==> src/rtl/mem_port_arbiter.sv <==
// Shares one memory port between instruction fetch and data access, one req/ready transaction at a time.
// Defining MEM_ARB_TIMEOUT_EN adds a watchdog that aborts a transaction stuck waiting on m_ready.
module mem_port_arbiter #(
  parameter int ADDR_W         = 32,
  parameter int DATA_W         = 32,
  parameter int TIMEOUT_CYCLES = 255
) (
  input  logic                clk,
  input  logic                rst,
  input  logic                i_req,
  input  logic [ADDR_W-1:0]   i_addr,
  output logic [DATA_W-1:0]   i_rdata,
  output logic                i_done,
  input  logic                d_req,
  input  logic                d_we,
  input  logic [ADDR_W-1:0]   d_addr,
  input  logic [DATA_W-1:0]   d_wdata,
  input  logic [DATA_W/8-1:0] d_be,
  output logic [DATA_W-1:0]   d_rdata,
  output logic                d_done,
  output logic                m_req,
  output logic                m_we,
  output logic [ADDR_W-1:0]   m_addr,
  output logic [DATA_W-1:0]   m_wdata,
  output logic [DATA_W/8-1:0] m_be,
  input  logic [DATA_W-1:0]   m_rdata,
  input  logic                m_ready,
  output logic                stall,
  output logic                bus_err
);

  localparam int BE_W = DATA_W / 8;

  typedef enum logic [1:0] {IDLE, BUSY_I, BUSY_D, RESP} state_t;
  typedef enum logic {GNT_INSTR, GNT_DATA} grant_t;

  state_t            state_q, state_d;
  grant_t            last_grant_q, last_grant_d;
  logic              m_req_q, m_req_d;
  logic              m_we_q, m_we_d;
  logic [ADDR_W-1:0] m_addr_q, m_addr_d;
  logic [DATA_W-1:0] m_wdata_q, m_wdata_d;
  logic [BE_W-1:0]   m_be_q, m_be_d;
  logic [DATA_W-1:0] i_rdata_q, i_rdata_d;
  logic [DATA_W-1:0] d_rdata_q, d_rdata_d;
  logic              i_done_q, i_done_d;
  logic              d_done_q, d_done_d;
  logic              grant_data;
  logic              abort;

`ifdef MEM_ARB_TIMEOUT_EN
  localparam int CNT_W = (TIMEOUT_CYCLES > 255) ? $clog2(TIMEOUT_CYCLES + 1) : 8;

  logic [CNT_W-1:0] cnt_q;
  logic             bus_err_q;
  logic             busy;

  assign busy  = (state_q == BUSY_I) || (state_q == BUSY_D);
  assign abort = !m_ready && (cnt_q == CNT_W'(TIMEOUT_CYCLES - 1));

  // Counter only advances on wait cycles, so it measures how long memory has ignored us.
  always_ff @(posedge clk or negedge rst) begin
    if (!rst) begin
      cnt_q     <= '0;
      bus_err_q <= 1'b0;
    end else begin
      bus_err_q <= busy && abort;
      if (!busy) begin
        cnt_q <= '0;
      end else if (!m_ready) begin
        cnt_q <= cnt_q + CNT_W'(1);
      end
    end
  end

  assign bus_err = bus_err_q;
`else
  assign abort   = 1'b0;
  assign bus_err = 1'b0;
`endif

  // A tie goes to whoever did not win last, so after reset data wins the first tie.
  always_comb begin
    state_d      = state_q;
    last_grant_d = last_grant_q;
    m_req_d      = m_req_q;
    m_we_d       = m_we_q;
    m_addr_d     = m_addr_q;
    m_wdata_d    = m_wdata_q;
    m_be_d       = m_be_q;
    i_rdata_d    = i_rdata_q;
    d_rdata_d    = d_rdata_q;
    i_done_d     = 1'b0;
    d_done_d     = 1'b0;
    grant_data   = 1'b0;
    unique case (state_q)
      IDLE: begin
        grant_data = d_req && (!i_req || (last_grant_q == GNT_INSTR));
        if (grant_data) begin
          state_d   = BUSY_D;
          m_req_d   = 1'b1;
          m_we_d    = d_we;
          m_addr_d  = d_addr;
          m_wdata_d = d_wdata;
          m_be_d    = d_we ? d_be : '1;
        end else if (i_req) begin
          state_d  = BUSY_I;
          m_req_d  = 1'b1;
          m_we_d   = 1'b0;
          m_addr_d = i_addr;
          m_be_d   = '1;
        end
      end
      BUSY_I, BUSY_D: begin
        if (m_ready || abort) begin
          state_d = RESP;
          m_req_d = 1'b0;
          m_we_d  = 1'b0;
          if (state_q == BUSY_I) begin
            last_grant_d = GNT_INSTR;
            i_done_d     = 1'b1;
            i_rdata_d    = m_ready ? m_rdata : '0;
          end else begin
            last_grant_d = GNT_DATA;
            d_done_d     = 1'b1;
            if (!m_ready) begin
              d_rdata_d = '0;
            end else if (!m_we_q) begin
              d_rdata_d = m_rdata;
            end
          end
        end
      end
      RESP:    state_d = IDLE;
      default: state_d = IDLE;
    endcase
  end

  always_ff @(posedge clk or negedge rst) begin
    if (!rst) begin
      state_q      <= IDLE;
      last_grant_q <= GNT_INSTR;
      m_req_q      <= 1'b0;
      m_we_q       <= 1'b0;
      m_addr_q     <= '0;
      m_wdata_q    <= '0;
      m_be_q       <= '0;
      i_rdata_q    <= '0;
      d_rdata_q    <= '0;
      i_done_q     <= 1'b0;
      d_done_q     <= 1'b0;
    end else begin
      state_q      <= state_d;
      last_grant_q <= last_grant_d;
      m_req_q      <= m_req_d;
      m_we_q       <= m_we_d;
      m_addr_q     <= m_addr_d;
      m_wdata_q    <= m_wdata_d;
      m_be_q       <= m_be_d;
      i_rdata_q    <= i_rdata_d;
      d_rdata_q    <= d_rdata_d;
      i_done_q     <= i_done_d;
      d_done_q     <= d_done_d;
    end
  end

  assign m_req   = m_req_q;
  assign m_we    = m_we_q;
  assign m_addr  = m_addr_q;
  assign m_wdata = m_wdata_q;
  assign m_be    = m_be_q;
  assign i_rdata = i_rdata_q;
  assign d_rdata = d_rdata_q;
  assign i_done  = i_done_q;
  assign d_done  = d_done_q;
  assign stall   = (i_req || d_req) && !(i_done_q || d_done_q);

endmodule
==> config.mk <==
export PLATFORM = ihp-sg13g2
export DESIGN_NAME = mem_port_arbiter
export DESIGN_NICKNAME = d
export VERILOG_FILES = /design/src/rtl/mem_port_arbiter.sv
export SDC_FILE = /design/constraint.sdc
export NUM_CORES = 1
export LEC_CHECK = 0
export CORE_MARGIN = 24
export CORE_UTILIZATION = 36
export CTS_CLUSTER_DIAMETER = 120
export DETAILED_ROUTE_END_ITERATION = 10
export DONT_BUFFER_PORTS = 1
export GPL_TIMING_DRIVEN = 0
export PLACE_DENSITY = 0.6
export RECOVER_POWER = 50
export SETUP_SLACK_MARGIN = 0.5
export SYNTH_ARGS = -nofsm -noshare
export SYNTH_HDL_FRONTEND = slang
export SYNTH_SLANG_ARGS = --single-unit
==> constraint.sdc <==
create_clock -name clk -period 1.9 [get_ports clk]
set_input_delay 0.095 -clock clk [delete_from_list [all_inputs] [get_ports clk]]
set_output_delay 0.095 -clock clk [all_outputs]
set_load 0.1 [all_outputs]
==> results of run 1 <==
==> flip-flops by register name, summed over array words and instances, names as in the netlist <==
register and count:
m_we 1, m_wdata 32, m_addr 32, i_rdata 32, state_q 2, i_done 1
last_grant_q 1, d_rdata 32, m_req 1, m_be 4, d_done 1
==> report_power, final <==
group	switching [uW]	internal (uW)	total (uW)
Combinational	963	1460	2430
Sequential	5610	5950	11600
Clock	1050	2510	3560
Total	7620	9920	17500
==> Yosys cell counts, drive strengths merged <==
master,n,area share (%)
a21o,3,0.34
nand2b,1,0.081
and3,2,0.23
or2,2,0.18
a221oi,32,4.1
inv,40,1.9
nor2,3,0.26
nand3,1,0.081
buf,43,5.6
a22oi,37,3.6
nand2,4,0.29
o21ai,34,2.8
and2,34,2.8
a21oi,2,0.16
mux2,96,16
nor2b,2,0.19
dfrbpq,139,61
nor3,6,0.49
tielo,1,0.065
and4,1,0.13
==> per-stage QoR <==
step	total power (uW)	setup WS (ns)	util, %
floorplan	12900	0.811	-
global placement	13600	0.682	36.6
detailed placement	13800	0.375	37.5
CTS	17600	0.463	48.9
global route	18100	0.282	49.8
finish	17500	0.348	49.8
==> cell type report <==
| class | instances | area (sq um) | share of cell area [%] |
|---|---|---|---|
| inverter | 40 | 218 | 1.43 |
| multi-input combinational | 260 | 3560 | 23.3 |
| timing repair buffer | 175 | 2530 | 16.6 |
| buffer | 43 | 566 | 3.71 |
| clock inverter | 11 | 59.9 | 0.393 |
| clock buffer | 49 | 1500 | 9.86 |
| sequential | 139 | 6810 | 44.6 |
| tie | 1 | 7.26 | 0.0476 |
==> what timing repair did <==
item                                    in CTS  in global routing
resized for setup                            4                  4
hold endpoints to repair                   203                 46
endpoints found under the setup margin      25                 25
cloned                                       0                  0
hold buffers                               117                 21
pin swaps                                    1                  1
==> cell families (layout without fill, tap and decap cells) <==
family / count (synthesis) / after routing
and+or+nand+nor: 56 / 56
DFF: 139 / 139
muxes: 96 / 96
other: 1 / 1
buffers and inverters: 83 / 318
AOI/OAI and AO/OA: 108 / 108
==> layer usage <==
metal / wire length, microns / part of all wire [%] / global-route usage [%]
Metal2: 16500 / 52 / 19.7
Metal3: 13700 / 43 / 12.3
Metal4: 1390 / 4.4 / 0.172
Metal5: 29 / 0.092 / 0.0273
==> path summary, 6_finish.rpt <==
path                       startpoint           to  slack (ns)  depth (start not counted)
max                            d_done        stall        0.35                          1
min                               rst   m_addr[26]       -0.13                          0
max reg2reg                state_q[1]  m_wdata[25]        0.49                          6
min reg2reg                state_q[0]   state_q[0]        0.33                          2
max in group asynchronous         rst  d_rdata[31]        0.90                          1
min in group clk            d_addr[9]    m_addr[9]           0                          3
==> key figures, run 1 <==
Run status
  • Outcome: finished, violations left
  • Failing checks: negative hold slack, max-fanout violations

Clock tree
  • Maximum clock insertion buffer count: 3
  • Root Buffer: buf_8
  • Clk pin slew, worst setup/hold paths: ~0.030 ns
  • Skew-Pair Late Insertion Delay: 0.37 ns
  • TritonCTS Buffers: 49
  • Max H-tree Level: 5
  • CTS tree: done
  • # Post-CTS Setup Buffers: 0
  • Clock sinks: between 100 and 150

Final layout
  • Final cell count without fillers: 718
  • Final Instance Area: roughly 0.015 sq mm
  • # fillers: between 1.5k and 2k
  • Commonest cells after routing, fill and taps aside: 139 x dfrbpq_1, 138 x dlygate4sd3_1, 64 x mux2_1
  • Final nets: 847
  • Diode count: 0
  • Most common cell after layout, fill and taps aside: dfrbpq_1
  • Area delta synth->final: 36.0%
  • Fraction of final layout cells with drive strength greater than 1: 16.2%

Setup path
  • CP required: about 1.8 ns
  • Worst setup EP type: output port
  • CP max stage delay: between 0.6 and 0.7 ns
  • CP bufs+invs: 0
  • Crit path cell chain: nor3_2
  • Family with the most delay on the worst path: simple AND/OR/NAND/NOR gates
  • Slowest library cell on the worst path: nor3_2
  • Setup Crit Path Kind: flip-flop to output port
  • Critical Path AT: 1.46 ns
  • CP startpoint kind: flip-flop
  • CP Max Fanout: 2

Synth
  • Simple-Gate Fraction of Synth Area: 4.68%
  • Ys Warns: 1
  • FF+latch count, synth: ~140
  • Compound-Gate Fraction of Synth Area: 11.0%
  • Sequential fraction of the synthesis area: 60.7%
  • Main combinational cell family by area after synthesis: multiplexers
  • Post-Synthesis Cells: 483
  • Synth Net Count: 621
  • Synthesized area: between 0.01 and 0.015 sq mm
  • XOR/XNOR Fraction of Synth Area: 0%
  • Avg Cell Area, Syn: ~23 sq um
  • Post-synthesis mux area share: 16.1%
  • Synth cell types: 29

Routing
  • Starting DRC count in detailed routing: 240
  • Drc violations: 0
  • Drt total wl: 31.6 mm
  • Routed len/inst: 44.0 microns
  • Post-DRT Antenna Nets: 0
  • Vias per cell: 6.82
  • Via count: about 5k
  • Drt pass-1 iters: 4

Power
  • P_leak: 1.13 uW
  • Max VDD drop: 0.00891 V
  • Pwr Density: 1150 mW/mm^2

STA
  • Crit share post-route: about four fifths
  • Worst Hold Slack: -0.133 ns
  • Minimum clock period: 1.55 ns
  • RSZ-0062 raised after global routing: yes
  • Least-Margin Pin Slew: roughly 0.84 ns
  • Final TNS setup: 0 ns
  • Max-fanout violation count: 2
  • Setup violators final: 0
  • Worst Skew: 0.00656 ns
  • F_max: about 0.64 GHz
  • Slew headroom: 66.7%
  • Hold violation count in the final report: 90
  • Final slew viol count: 0

Floorplan
  • # IOs: 276
  • Initial core utilization: 36.6%
  • # Taps: 0
  • Die Span Y: 224 microns
  • Die area: 0.0504 sq mm
  • Row Count: 46
  • Core area: 0.0306 sq mm
  • Die width: 224 microns

Global routing
  • Global-route wire length before repair: 43.5 mm
  • All-Layer GR Usage: approximately 7.8%
  • Overflow after GRT: 0
  • Initial antenna violation count: 0
  • Largest net degree at the start of global routing: 140
  • Number of global-route vias before repair: between 5k and 6k

Worst hold path
  • Min-delay worst type: primary input to asynchronous set/reset pin

Flow run
  • Max Cap Violations: 0

Placement
  • Port bufs: 0
  • Placed inst area: 0.0115 sq mm
  • Post-DP HPWL: between 20 and 25 mm
  • Routability congestion estimate: 0.605
  • Total placed cells including tap cells: 520
No activity file was read; power rests on OpenSTA's default activity.
==> run 2, diff against run 1 <==
- ABC_AREA: unset -> 1
- clock period: 1.9 -> 1.45 ns (I/O delays scaled with it)
==> run 2 against run 1 <==
Compared with the run above: synthesized area fell by 4.0%; clock skew grew 0.00093 ns; core utilization rose by 11 points; highest routed layer is now Metal4; critical path type is now flip-flop to flip-flop; count of clock-buffer cells in the layout did not move; cell area is 18% higher; the flow still finishes with violations (negative hold slack, max-fanout violations); flip-flop and latch count did not move.
==> key figures, run 2 <==
Routing
  • Routed len/inst: 38.3 microns (-13%)
  • Vias per cell: 6.20 (-9.2%)
  • Drc violations: 0 (unchanged)
  • Routed length on Metal3: 14.0 mm (+2.6%)
  • WL Metal4: 1.40 mm (+0.58%)
  • Starting DRC count in detailed routing: 300 (+25%)
  • Via count: 5615 (+15%)
  • Metal2 WL: 19.3 mm (+17%)
  • Drt pass-1 iters: 5 (+1)
  • Drt total wl: 34.7 mm (+9.9%)
  • Post-DRT Antenna Nets: 0 (unchanged)

Final layout
  • Diode count: 0 (unchanged)
  • Fraction of final layout cells with drive strength greater than 1: 31.0% (+15 points)
  • Multi-input gate area: 0.00335 sq mm (-5.9%)
  • Final cell count without fillers: 906 (+26%)
  • Most common cell after layout, fill and taps aside: dlygate4sd3_1
  • Commonest cells after routing, fill and taps aside: 137 x dlygate4sd3_1, 113 x dfrbpq_1, 96 x o21ai_1
  • Final nets: 1035 (+22%)
  • Register area: 0.00686 sq mm (+0.69%)
  • Area delta synth->final: 66.5%
  • # fillers: 1318 (-16%)

Synth
  • Synth top cells by count: 139 x dfrbpq_1, 137 x nand2_1, 96 x o21ai_1, 73 x inv_1, 64 x a21oi_1
  • Top FF cell, synth: dfrbpq_1
  • Most frequent cell after synthesis: dfrbpq_1
  • Post-synth top area share: 63.2% (+2.5 points)
  • Synthesized area: 0.0108 sq mm (-4.0%)
  • Synth Net Count: 748 (+20%)
  • Sequential fraction of the synthesis area: 63.2% (+2.5 points)
  • Avg Cell Area, Syn: 17.7 sq um (-24%)
  • Ys Warns: 1 (unchanged)
  • Synth cell types: 21 (-28%)
  • Top cells by area, synth: dfrbpq_1 63%, nand2_1 9.2%, o21ai_1 8.1%, a21oi_1 5.4%, inv_1 3.7%
  • FF+latch count, synth: 139 (unchanged)
  • Largest area contributor in the netlist: dfrbpq_1
  • Post-Synthesis Cells: 610 (+26%)

Clock tree
  • TritonCTS Buffers: 49 (unchanged)
  • Root Buffer: buf_8
  • Max H-tree Level: 5 (unchanged)
  • CTS tree: done
  • Maximum clock insertion buffer count: 3 (unchanged)
  • Skew-Pair Late Insertion Delay: 0.37 ns (about the same)
  • Clk pin slew, worst setup/hold paths: 0.03 ns (about the same)
  • Clock sinks: 139 (unchanged)

Run status
  • Failing checks: negative hold slack, max-fanout violations
  • Outcome: finished, violations left

Floorplan
  • Die area: 0.0488 sq mm (-3.1%)
  • # IOs: 276 (unchanged)
  • Initial core utilization: 36.6% (about the same)
  • Die width: 221 microns (-1.6%)
  • Core area: 0.0294 sq mm (-4.0%)
  • # Taps: 0 (unchanged)
  • Row Count: 45 (-2.2%)
  • Die Span Y: 221 microns (-1.6%)

Setup path
  • R2R cell count: 8 (+2)
  • Setup Crit Path Kind: flip-flop to flip-flop
  • Critical Path AT: 1.60 ns (+0.14 ns)
  • CP startpoint kind: flip-flop
  • Worst setup EP type: flip-flop
  • CP Max Fanout: 8 (+6)
  • CP required: 1.68 ns (-0.12 ns)

Power
  • P_sw: 10400 uW (+36%)
  • Clk pwr share: 19.5% (-0.8 points)
  • Cell internal pwr: 14000 uW (+41%)
  • P_leak: 0.950 uW (-16%)
  • Max VDD drop: 0.0121 V (+36%)
  • Sw Ratio: 42.5% (-0.91 points)
  • Sequential share of power: 59.7% (-6.2 points)
  • Pwr Density: 1360 mW/mm^2 (+18%)
  • Comb pwr share: 20.8% (+7.0 points)

Worst hold path
  • Min-delay worst type: primary input to asynchronous set/reset pin

STA
  • Least-Margin Pin Slew: 0.711 ns (-0.124 ns)
  • Worst Skew: 0.00749 ns (+0.000926 ns)
  • Max-fanout violation count: 3 (+1)
  • RSZ-0062 raised after global routing: yes
  • Hold violation count in the final report: 103 (+14%)
  • F_max: 0.730 GHz
  • Final slew viol count: 0 (unchanged)
  • Slew headroom: 71.6% (+5.0 points)
  • Worst Hold Slack: -0.172 ns (-0.0388 ns)
  • Final TNS setup: 0 ns (unchanged)
  • Minimum clock period: 1.37 ns
  • Crit share post-route: a little over nine tenths
  • Setup violators final: 0 (unchanged)

Flow run
  • Max Cap Violations: 0 (unchanged)

Global routing
  • Global-route wire length before repair: 46.8 mm (+7.5%)
  • Initial antenna violation count: 0 (unchanged)
  • Overflow after GRT: 0 (unchanged)
  • Number of global-route vias before repair: 5571 (+11%)
  • Largest net degree at the start of global routing: 140 (unchanged)
  • All-Layer GR Usage: 8.75% (+0.91 points)

Placement
  • Post-DP HPWL: 21.9 mm (-2.4%)
  • Routability congestion estimate: 0.605 (about the same)
  • Port bufs: 0 (unchanged)
  • Total placed cells including tap cells: 644 (+24%)
[run 2: logic make-up after synthesis]
| family | count (synthesis) | synth area share [%] |
|---|---|---|
| buffers and inverters | 115 | 9.44 |
| AOI/OAI and AO/OA | 166 | 14.1 |
| other | 1 | 0.0674 |
| xor gates and xnor gates | 1 | 0.135 |
| DFF | 139 | 63.2 |
| and+or+nand+nor | 188 | 13.0 |
[run 2: cell type report]
class,instances,share of cell area (%)
Sequential cell,139,38.2
Timing Repair Buffer,236,24.8
Multi-Input combinational cell,355,18.7
Clock buffer,49,8.39
Buffer,38,6.85
Inverter,77,2.68
Clock inverter,11,0.334
Tie cell,1,0.0405
[run 2: timing repair]
item                       in CTS  in global routing
hold buffers                  135                  3
setup buffers                  36                 28
cloned                          0                  0
pin swaps                      15                 36
setup endpoints to repair     139                236
gates resized for setup       162                264
hold endpoints to repair      277                 36
[run 2: power by group through the flow]
| stage | registers [uW] | clock network (uW) | logic [uW] |
|---|---|---|---|
| after global routing | 14700 | 4990 | 5440 |
| after CTS | 14500 | 4770 | 3700 |
| after global placement | 14500 | 0 | 2140 |
| after detailed placement | 14500 | 0 | 2400 |
| after floorplan | 13900 | 0 | 1770 |
| final | 14500 | 4750 | 5070 |
[run 2: routing by layer]
metal | vias to the layer above | track usage (%) | share of wire, %
Metal3 | 217 | 12.9 | 40
Metal4 | 0 | 0.327 | 4.0
Metal5 | - | 0 | 0
Metal2 | 2744 | 22.9 | 56
Metal1 | 2654 | - | -
[run 2: worst paths after layout]
check                      slack [ns]     endpoint       start
min in group clk                 0.12    m_addr[1]       i_req
max reg2reg                      0.08      m_be[0]  state_q[1]
max                              0.08      m_be[0]  state_q[1]
min                             -0.17   i_rdata[0]         rst
min reg2reg                      0.37   state_q[1]  state_q[0]
max in group asynchronous        0.56  d_rdata[30]         rst
[run 2: stage by stage]
stage	total power, uW	util, %	setup WS, ns	cell area, sq um
6_report	24400	61.0	0.0794	17900
5_1_grt	25200	61.0	0.0118	17900
4_1_cts	23000	55.3	0.0601	16300
3_5_place_dp	16900	37.5	-0.0709	11000
3_3_place_gp	16600	36.7	0.457	10800
2_1_floorplan	15700	-	0.534	10800
[run 2: critical path, stage by stage, from the launching register on]
cell and delay (ns):
dfrbpq_1 0.24, nor2_2 0.07, buf_1 0.08, nand2_2 0.03
buf_1 0.31, buf_4 0.21, buf_2 0.12, nor2_1 0.06
a22oi_1 0.10
==> run 3, diff against run 2 <==
- clock period: 1.45 -> 1.52 ns (I/O delays scaled with it)
==> run 3 against run 2 <==
Compared with the run above: clock power decreased by 4.4%; setup slack gained 0.073 ns; sequential power is 5% lower; sequential share of layout area increased by 0.57 points; non-clock buffer count decreased by 13; worst hold slack lost 0.0013 ns; first-iteration DRC count is 5.0% higher; total power fell by 5.1%; flip-flop and latch count unchanged; the flow still finishes with violations (negative hold slack, max-fanout violations); largest cell class unchanged.
==> key figures, run 3 (synthesis gave the netlist of run 2 again) <==
Final layout
  • Diode count: 0 (unchanged)
  • Commonest cells after routing, fill and taps aside: 136 x dlygate4sd3_1, 135 x dfrbpq_1, 96 x o21ai_1
  • Fraction of final layout cells with drive strength greater than 1: 28.0% (-3.0 points)
  • Final nets: 1022 (-1.3%)
  • Final Instance Area: 0.0176 sq mm (-2.1%)
  • Post-Route Utilization: 59.7% (-1.3 points)
  • Area delta synth->final: 63.1%
  • Most common cell after layout, fill and taps aside: dlygate4sd3_1

Global routing
  • Number of global-route vias before repair: 5467 (-1.9%)
  • Initial antenna violation count: 0 (unchanged)
  • Largest net degree at the start of global routing: 140 (unchanged)
  • Global-route wire length before repair: 46.0 mm (-1.6%)
  • Overflow after GRT: 0 (unchanged)
  • All-Layer GR Usage: 8.64% (-0.11 points)

Placement
  • Placed inst area: 0.0110 sq mm (unchanged)
  • Pre-CTS WS: -0.000883 ns (+0.0700 ns)
  • Port bufs: 0 (unchanged)
  • Post-DP HPWL: 21.9 mm (unchanged)
  • Routability congestion estimate: 0.605 (unchanged)

Clock tree
  • Skew-Pair Late Insertion Delay: 0.37 ns (about the same)
  • Max H-tree Level: 5 (unchanged)
  • Clk pin slew, worst setup/hold paths: 0.03 ns (about the same)
  • CTS tree: done
  • Maximum clock insertion buffer count: 3 (unchanged)
  • TritonCTS Buffers: 49 (unchanged)
  • Root Buffer: buf_8
  • Clock sinks: 139 (unchanged)

Setup path
  • Setup Crit Path Kind: flip-flop to output port
  • Crit path cell chain: nor3_2
  • CP startpoint kind: flip-flop
  • CP Max Fanout: 2 (-6)
  • Critical Path AT: 1.29 ns (-0.31 ns)
  • CP required: 1.44 ns (-0.24 ns)
  • CP max stage delay: 0.61 ns (+0.30 ns)
  • Slowest library cell on the worst path: nor3_2
  • Family with the most delay on the worst path: simple AND/OR/NAND/NOR gates
  • Worst setup EP type: output port
  • CP bufs+invs: 0 (-4)

Run status
  • Failing checks: negative hold slack, max-fanout violations
  • Outcome: finished, violations left

Routing
  • Drt total wl: 34.1 mm (-1.7%)
  • Post-DRT Antenna Nets: 0 (unchanged)
  • Starting DRC count in detailed routing: 315 (+5.0%)
  • Via count: 5579 (-0.64%)
  • Vias per cell: 6.25 (+0.81%)
  • Routed len/inst: 38.2 microns (-0.28%)
  • Drc violations: 0 (unchanged)
  • Drt pass-1 iters: 5 (unchanged)

STA
  • Worst Skew: 0.0123 ns (+0.00483 ns)
  • Setup violators final: 0 (unchanged)
  • F_max: 0.731 GHz
  • Fin worst setup slack: 0.152 ns (+0.0726 ns)
  • Final TNS setup: 0 ns (unchanged)
  • RSZ-0062 raised after global routing: yes
  • Max-fanout violation count: 2 (-1)
  • Worst Hold Slack: -0.173 ns (-0.00132 ns)
  • Hold violation count in the final report: 114 (+11%)
  • Crit share post-route: 90.0%
  • Minimum clock period: 1.37 ns
  • Final slew viol count: 0 (unchanged)
  • Least-Margin Pin Slew: 0.703 ns (-0.00797 ns)
  • Slew headroom: 72.0% (+0.32 points)

Power
  • P_leak: 0.964 uW (+1.5%)
  • Pwr Density: 1320 mW/mm^2 (-3.2%)
  • Max VDD drop: 0.0229 V (+89%)

Floorplan
  • Die area: 0.0488 sq mm (unchanged)
  • # IOs: 276 (unchanged)
  • Row Count: 45 (unchanged)
  • Die Span Y: 221 microns (unchanged)
  • Die width: 221 microns (unchanged)
  • Initial core utilization: 36.6% (unchanged)
  • # Taps: 0 (unchanged)
  • Core area: 0.0294 sq mm (unchanged)

Flow run
  • Max Cap Violations: 0 (unchanged)

Worst hold path
  • Min-delay worst type: primary input to asynchronous set/reset pin
-- run 3: cell types whose count changed in the layout (fill, tap and decap cells not counted), moves of 16 or more --
cell,change
dfrbpq_1,+22
dfrbpq_2,-22
nand2_1,+17
nand2_2,-17
nor2_1,-16
nor2_2,+16
-- run 3: what timing repair did --
item	CTS	global route
hold buffers	135	1
endpoints found under the hold margin	277	25
setup endpoints to repair	129	124
setup buffers	23	30
pin swaps	10	30
resized for setup	107	193
-- run 3: layout make-up --
type                    instances  area [sq um]
inverters                      77           468
tie cells                       1          7.26
flip-flops and latches        139          6820
clock buffers                  49          1500
plain buffers                  38          1180
multi-input cells             355          3380
clock inverters                11          59.9
fillers                      1331         11800
repair buffers                223          4150
-- run 3: worst paths after layout --
path | cells after the start | start | slack, ns | endpoint
hold reg to reg | 3 | state_q[0] | 0.35 | state_q[1]
setup / recovery | 1 | i_done | 0.15 | stall
min in group clk | 6 | i_req | 0.04 | m_addr[1]
setup reg to reg | 7 | m_we | 0.23 | d_rdata[21]
max in group asynchronous | 1 | rst | 0.66 | i_rdata[30]
hold / removal | 0 | rst | -0.17 | d_rdata[20]
-- run 3: layer usage --
metal   GRT usage (%)  wire length (microns)
Metal5              0                      0
Metal4          0.263                   1300
Metal3           12.7                  13900
Metal2           22.7                  18900
-- run 3: metrics by stage --
stage / instances / power, uW
6_report: 893 / 23100
2_1_floorplan: 610 / 15000
3_3_place_gp: 610 / 15800
3_5_place_dp: 644 / 16100
5_1_grt: 893 / 23800
4_1_cts: 862 / 21500
-- run 3: power by group --
part	total [uW]	switching (uW)	internal (uW)
registers	13800	6540	7290
clock network	4540	1390	3140
logic	4740	1940	2800
